--- src/rtl/stoch_signed_pool_decoder_pkg.sv ---
// Shared types and width helper for the dual-rail bitstream decoder.
package stoch_decode_pkg;

  typedef enum logic [1:0] {IDLE, ACCUM, DONE} dec_state_t;

  // Signed count width able to hold +/-window without overflow.
  function automatic int cnt_width(input int window);
    return $clog2(window + 1) + 1;
  endfunction

endpackage

--- src/rtl/stoch_signed_pool_decoder_counter.sv ---
// Per-lane signed up/down counter: +1 on p-only, -1 on m-only, hold otherwise.
module stoch_signed_counter #(
  parameter int CNT_W = 10
) (
  input  logic                    CLK,
  input  logic                    RST,
  input  logic                    clr,
  input  logic                    en,
  input  logic                    p,
  input  logic                    m,
  output logic signed [CNT_W-1:0] acc
);

  always_ff @(posedge CLK or posedge RST) begin
    if (RST)
      acc <= '0;
    else if (clr)
      acc <= '0;
    else if (en) begin
      if (p && !m)
        acc <= acc + CNT_W'(1);
      else if (m && !p)
        acc <= acc - CNT_W'(1);
    end
  end

endmodule

--- src/rtl/stoch_signed_pool_decoder.sv ---
// Decodes dual-rail stochastic bitstreams into signed counts over a WINDOW-cycle window,
// launched by start and presented under a valid/ready handshake.
module stoch_signed_pool_decoder
  import stoch_decode_pkg::*;
#(
  parameter  int NUM_LANES = 27,
  parameter  int WINDOW    = 256,
  localparam int CNT_W     = cnt_width(WINDOW)
) (
  input  logic                            CLK,
  input  logic                            RST,
  input  logic [NUM_LANES-1:0]            x_p,
  input  logic [NUM_LANES-1:0]            x_m,
  input  logic                            start,
  output logic                            busy,
  output logic                            out_valid,
  input  logic                            out_ready,
  output logic [NUM_LANES-1:0][CNT_W-1:0] y
);

  localparam int WC_W = $clog2(WINDOW);

  dec_state_t                       state;
  logic [WC_W-1:0]                  cnt;
  logic                             hs, launch, en, last;
  logic [NUM_LANES-1:0][CNT_W-1:0]  acc, fin;

  assign hs     = out_valid & out_ready;
  // Accumulators clear on both launch paths, including the zero-bubble restart from DONE.
  assign launch = ((state == IDLE) && start) || ((state == DONE) && hs && start);
  assign en     = (state == ACCUM);
  assign last   = en && (cnt == WC_W'(WINDOW - 1));

  for (genvar g = 0; g < NUM_LANES; g++) begin : g_lane
    stoch_signed_counter #(.CNT_W(CNT_W)) u_cnt (
      .CLK (CLK),
      .RST (RST),
      .clr (launch),
      .en  (en),
      .p   (x_p[g]),
      .m   (x_m[g]),
      .acc (acc[g])
    );
    // Final value must include the sample taken on the closing edge.
    assign fin[g] = acc[g] + ((x_p[g] & ~x_m[g]) ? CNT_W'(1) :
                              (x_m[g] & ~x_p[g]) ? {CNT_W{1'b1}} : '0);
  end

  always_ff @(posedge CLK or posedge RST) begin
    if (RST) begin
      state     <= IDLE;
      busy      <= 1'b0;
      out_valid <= 1'b0;
      y         <= '0;
      cnt       <= '0;
    end else begin
      case (state)
        IDLE: if (start) begin
          state <= ACCUM;
          busy  <= 1'b1;
          cnt   <= '0;
        end
        ACCUM: begin
          cnt <= cnt + WC_W'(1);
          if (last) begin
            y         <= fin;
            out_valid <= 1'b1;
            busy      <= 1'b0;
            state     <= DONE;
          end
        end
        DONE: if (hs) begin
          out_valid <= 1'b0;
          if (start) begin
            state <= ACCUM;
            busy  <= 1'b1;
            cnt   <= '0;
          end else begin
            state <= IDLE;
          end
        end
        default: state <= IDLE;
      endcase
    end
  end

endmodule

--- config.mk ---
export PLATFORM = ihp-sg13g2
export DESIGN_NAME = stoch_signed_pool_decoder
export DESIGN_NICKNAME = d
export VERILOG_FILES = /design/src/rtl/stoch_signed_pool_decoder_pkg.sv /design/src/rtl/stoch_signed_pool_decoder_counter.sv /design/src/rtl/stoch_signed_pool_decoder.sv
export SDC_FILE = /design/constraint.sdc
export NUM_CORES = 2
export LEC_CHECK = 0
export ABC_AREA = 1
export BUFFER_PORTS_ARGS = -buffer_cell sg13g2_buf_4
export CAP_MARGIN = 20
export CORE_MARGIN = 24
export CORE_UTILIZATION = 25
export DETAILED_ROUTE_END_ITERATION = 12
export HOLD_SLACK_MARGIN = 0.15
export PLACE_DENSITY = 0.45
export SLEW_MARGIN = 20
export SYNTH_ARGS = -nofsm -noshare
export SYNTH_HDL_FRONTEND = slang
export SYNTH_SLANG_ARGS = --single-unit
--- constraint.sdc ---
create_clock -name CLK -period 10.97 [get_ports CLK]
set_input_delay 1.6455 -clock CLK [delete_from_list [all_inputs] [get_ports CLK]]
set_output_delay 1.6455 -clock CLK [all_outputs]
set_load 0.02 [all_outputs]
* Word-level counts from Yosys, hierarchy flattened
Cells that the tools add are included.
Cells by class: bitwise operators 109, multiplexer cells 177, reduce and logical (&&, ||, !) cells 176, add/subtract/negate cells 82, equality and inequality tests 6
Operators by type and width (number):
- $mux W10 | 162
- $add A10 B10 Y10 | 27
- $add A10 B2 Y10 const B | 27
- $sub A10 B2 Y10 const B | 27
- $reduce_bool A3 Y1 | 28
- $logic_and A1 B1 Y1 | 58
- $reduce_and A2 Y1 | 29
- $and A1 B1 Y1 | 55
- $logic_not A1 Y1 | 54
- $not A1 Y1 | 54
- $pmux W8 S3 | 1
- $mux W8 | 2
- $reduce_and A3 Y1 | 3
- $add A8 B1 Y8 const B | 1
- $eq A8 B8 Y1 const B | 1
- $mux W1 | 6
- $mux W2 | 3
- $pmux W2 S3 | 1
- $ne A2 B2 Y1 const B | 2
- $reduce_bool A2 Y1 | 2
- $pmux W1 S3 | 1
- $eq A2 B1 Y1 const B | 1
- $eq A2 B2 Y1 const B | 1
- $logic_not A2 Y1 | 1
- other kinds (3) | 3
Storage, ports and cells: input bits 58, output and inout bits 272, register bits 552

* Logic depth before layout (Yosys ltp)
depth in word-level cells 6, gate-level depth with buffers 21

* By module
Synthesis repeated with hierarchy kept, for this count alone.
Unflattened totals: cell total of the unflattened synthesis 5528, area, all modules 72273.0 um2
By module, submodules not included:
- stoch_signed_pool_decoder | cells an instance 2558, instances 1, area each 36266.2 um2, seq. area each 13814.8 um2
- stoch_signed_counter | cells an instance 110, instances 27, area each 1333.6 um2, seq. area each 489.9 um2

* Worst setup path after synthesis
OpenSTA, ideal clock, no wires.
path type input-to-reg, from in x_m[18], to reg g_lane[18].u_cnt.acc[8], arrival time 2770 ps, path buffers 2, stages 19, setup slack 8082 ps, library setup time 118 ps, cells stage by stage buf_4 inv_1 nand2_1 buf_4 xnor2_1 nand2_2 nand2_2 nand2_1 nand2_2 nand2_1 nand2_2 nand2_2 nand2_2 nand2_2 nand2_2 o21ai_1 xnor2_1 nand2_1 nand2_1
Between the ends: word-level cells in the longest chain between the ends 5, elaborated cells between the ends (all ways) 8
RTL lines:
- from (decl) | line stoch_signed_pool_decoder.sv:13 | input logic [NUM_LANES-1:0] x_m,
- $logic_not A1 Y1 | line stoch_signed_pool_decoder_counter.sv:20 | if (p && !m)
- $logic_and A1 B1 Y1 | line stoch_signed_pool_decoder_counter.sv:20
- $mux W10 | line stoch_signed_pool_decoder_counter.sv:20
- $mux W10 | line stoch_signed_pool_decoder_counter.sv:19 | else if (en) begin
- $mux W10 | line stoch_signed_pool_decoder_counter.sv:17 | else if (clr)
- to (signal assigned) | line stoch_signed_pool_decoder_counter.sv:21 | acc <= acc + CNT_W'(1);
- to (signal assigned) | line stoch_signed_pool_decoder_counter.sv:23 | acc <= acc - CNT_W'(1);
- to (decl) | line stoch_signed_pool_decoder_counter.sv:11 | output logic signed [CNT_W-1:0] acc
Several ways; a longest one is shown, not always the timed one. The select of a mux whose other input is x is not followed. A chain may end at the register's enable or synchronous reset.

==> impl_metrics.toml <==
[run_status]
outcome = "finished, violations left"
violations = "fanout limit"

[placement]
gp_congestion = 0.5411
pre_cts_slack_ns = 6.745
placed_cells = 5791
placed_cell_area_mm2 = 0.07458
dpl.hpwl_um = 125000
io_buffers = 329

[floorplan]
taps = 0
initial_core_util_pct = 25.13
row_count = 141
die_y_um = 583.7
ios = 330
dieWidth_um = 583.7
fp.dieArea_mm2 = 0.3408
fp.coreArea_mm2 = 0.2855

[clock_network]
cts_made_buffers = 86
clk_pin_slew_ns = 0.03
h-tree-depth = 4
cts_setup_buffers = 0
cts_root_buf = "buf_16"
clkLatencyLatePin_ns = 0.36
cts_tree = "done"
cts_resized = 0
postCtsHoldBufs = 0
cts_buffer_depth = 3
cts_sinks = 552

[cells_and_area]
layout-drive-gt1-share_pct = 13.37
area_growth_pct = 10.07
finalNonFillerCells = 5888
utilization_pct = 27.66
nNetsFinal = 5937
final_area_mm2 = 0.07898
insertedDiodeCount = 0

[power_and_ir_drop]
seqPwrFrac_pct = 42.3
ir_drop_v = 0.003993
p_per_area_mw_per_mm2 = 107.5
p_switching_mw = 2.764
cellInternalPower_mw = 5.716
power_mw = 8.494
leakagePower_nw = 13290
p_comb_share_pct = 34.5
sw_frac_of_total_pct = 32.54
clkPwrFrac_pct = 23.2

[timing]
rsz0062_at_grt = "no"
drv_fanout = 1
hold_slack_ns = 0.2824
setup_ws_ns = 7.237
max_slew.worst_pin.slew_ns = 0.4171
max_freq_mhz = 267.9
relSlewSlack_pct = 83.37
setup_viol = 0
drv_slew = 0
fin_skew_ns = 0.01142
finalHoldViolCount = 0
setup_tns_ns = 0
finalCritPeriodShare_pct = 34.03
period_needed_ns = 3.733

[setup_path]
start_kind = "input port"
path_class = "input port to asynchronous set/reset pin"
worstPathRequired_ns = 11.14
critPathCaptureType = "asynchronous set/reset pin"
worstRegToRegCells = 19
crit_arrival_ns = 3.90
crit_path_max_fanout = 8

[detailed_routing]
num_vias = 34053
ant_nets = 0
routed_wl_um = 156400
drtPass1Iterations = 5
drt_iter0_markers = 1156
vias_per_cell = 5.783
drc = 0
wl_per_cell_um = 26.57

[global_route]
antenna_found_initial = 0
grt_max_degree = 17
gr-total-overflow = 0
grt_usage_pct = 5.843
grt_pass1_vias = 35608
grt_pass1_wl_um = 239900

[logic_synthesis]
yosys_warnings = 1
synth_seq_area_share_pct = 37.69
ys_ff_latch = 552
syn_nets = 5585
syn_inst = 5527
synth.distinct_cells = 34
synth_ff_type = "dfrbpq_1"
netlist_area_mm2 = 0.07175
syn_avg_cell_area_um2 = 12.98

[min_path]
hold_class = "flop to flop"
hold_depth = 1

[job]
cap_viol_max_count = 0
## layout by cell type, fill, tap and decap left out, types with 13 or more instances in the layout
master,synthesis,routed
a21o_1,32,32
a21oi_1,300,300
a21oi_2,34,34
and2_1,33,33
buf_1,156,283
buf_16,2,97
buf_4,58,329
dfrbpq_1,552,552
inv_1,557,556
inv_2,43,44
inv_4,17,17
nand2_1,929,929
nand2_2,179,179
nand2b_1,139,139
nand3_1,395,395
nand3b_1,80,80
nand4_1,34,34
nor2_1,673,673
nor2_2,65,65
nor2b_1,38,38
nor2b_2,13,13
nor3_1,66,66
o21ai_1,523,523
xnor2_1,392,392
xor2_1,63,63
## cells in the mapped netlist (13+ instances only)
master    instances  area [µm²]
nand2_1         929        6742
nor2_1          673        4884
inv_1           557        3032
dfrbpq_1        552       27040
o21ai_1         523        4745
nand3_1         395        3583
xnor2_1         392        5690
a21oi_1         300        2722
nand2_2         179        1949
buf_1           156        1132
nand2b_1        139        1261
buf_2            81       734.8
nand3b_1         80        1016
nor3_1           66       598.8
nor2_2           65       707.6
xor2_1           63       914.5
buf_4            58       841.9
buf_8            51        1203
inv_2            43       312.1
nor2b_1          38       344.7
a21oi_2          34       493.5
nand4_1          34       370.1
and2_1           33       299.4
a21o_1           32       406.4
inv_4            17       185.1
nor2b_2          13       165.1
## power by group through the flow
stage / combinational (mW) / sequential [mW] / clock (mW)
after CTS: 2.95 / 3.60 / 2.01
after floorplan: 2.65 / 3.41 / 0
after global placement: 2.90 / 3.62 / 0
final: 2.93 / 3.59 / 1.97
after detailed placement: 2.93 / 3.62 / 0
after global routing: 3.32 / 3.65 / 2.09
## path summary, 6_finish.rpt
| kind | start | end | slack, ns |
|---|---|---|---|
| worst max-delay path | RST | g_lane[15].u_cnt.acc[9] | 7.24 |
| worst min-delay path | cnt[2] | cnt[2] | 0.28 |
| worst max register to register | cnt[1] | y[114] | 7.72 |
| worst min register to register | cnt[2] | cnt[2] | 0.28 |
| max in group CLK | cnt[1] | y[114] | 7.72 |
| min in group asynchronous | RST | y[222] | 1.71 |
## sequential cells by signal, indices dropped and copies added (netlist names)
| register | flops |
|---|---|
| out_valid | 1 |
| y | 270 |
| g_lane.u_cnt.acc | 270 |
| state | 2 |
| cnt | 8 |
| busy | 1 |
## worst max-delay path, stage by stage
cell   delay, ns
buf_4       0.06
inv_2       0.04
buf_1       0.17
buf_1       0.22
buf_1       0.22
buf_1       0.26
buf_1       0.25
buf_1       0.24
buf_1       0.25
buf_1       0.26
buf_1       0.27
## metal layers
| metal | track usage [%] | wire, µm | vias up |
|---|---|---|---|
| Metal1 | - | - | 18586 |
| Metal5 | 0 | 0 | - |
| Metal3 | 10.93 | 78440 | 216 |
| Metal2 | 12.51 | 77010 | 15251 |
| Metal4 | 0.01676 | 994 | 0 |
## kinds of logic (layout without fill, tap and decap cells)
| kind of cell | count (synthesis) | after routing | share of synthesized area (%) |
|---|---|---|---|
| AOI/OAI and AO/OA | 891 | 891 | 11.69 |
| xor gates and xnor gates | 455 | 455 | 9.204 |
| buffers and inverters | 967 | 1328 | 10.55 |
| DFF | 552 | 552 | 37.69 |
| muxes | 1 | 1 | 0.02529 |
| and+or+nand+nor | 2661 | 2661 | 30.85 |
## cell type report
cell class	instances	area [µm²]
multi-input cells	4008	37140
flip-flops and latches	552	27040
clock buffers	97	4400
inverters	619	3567
repair buffers	612	6829
fillers	19596	206500
(Power assumes the default switching activity.)
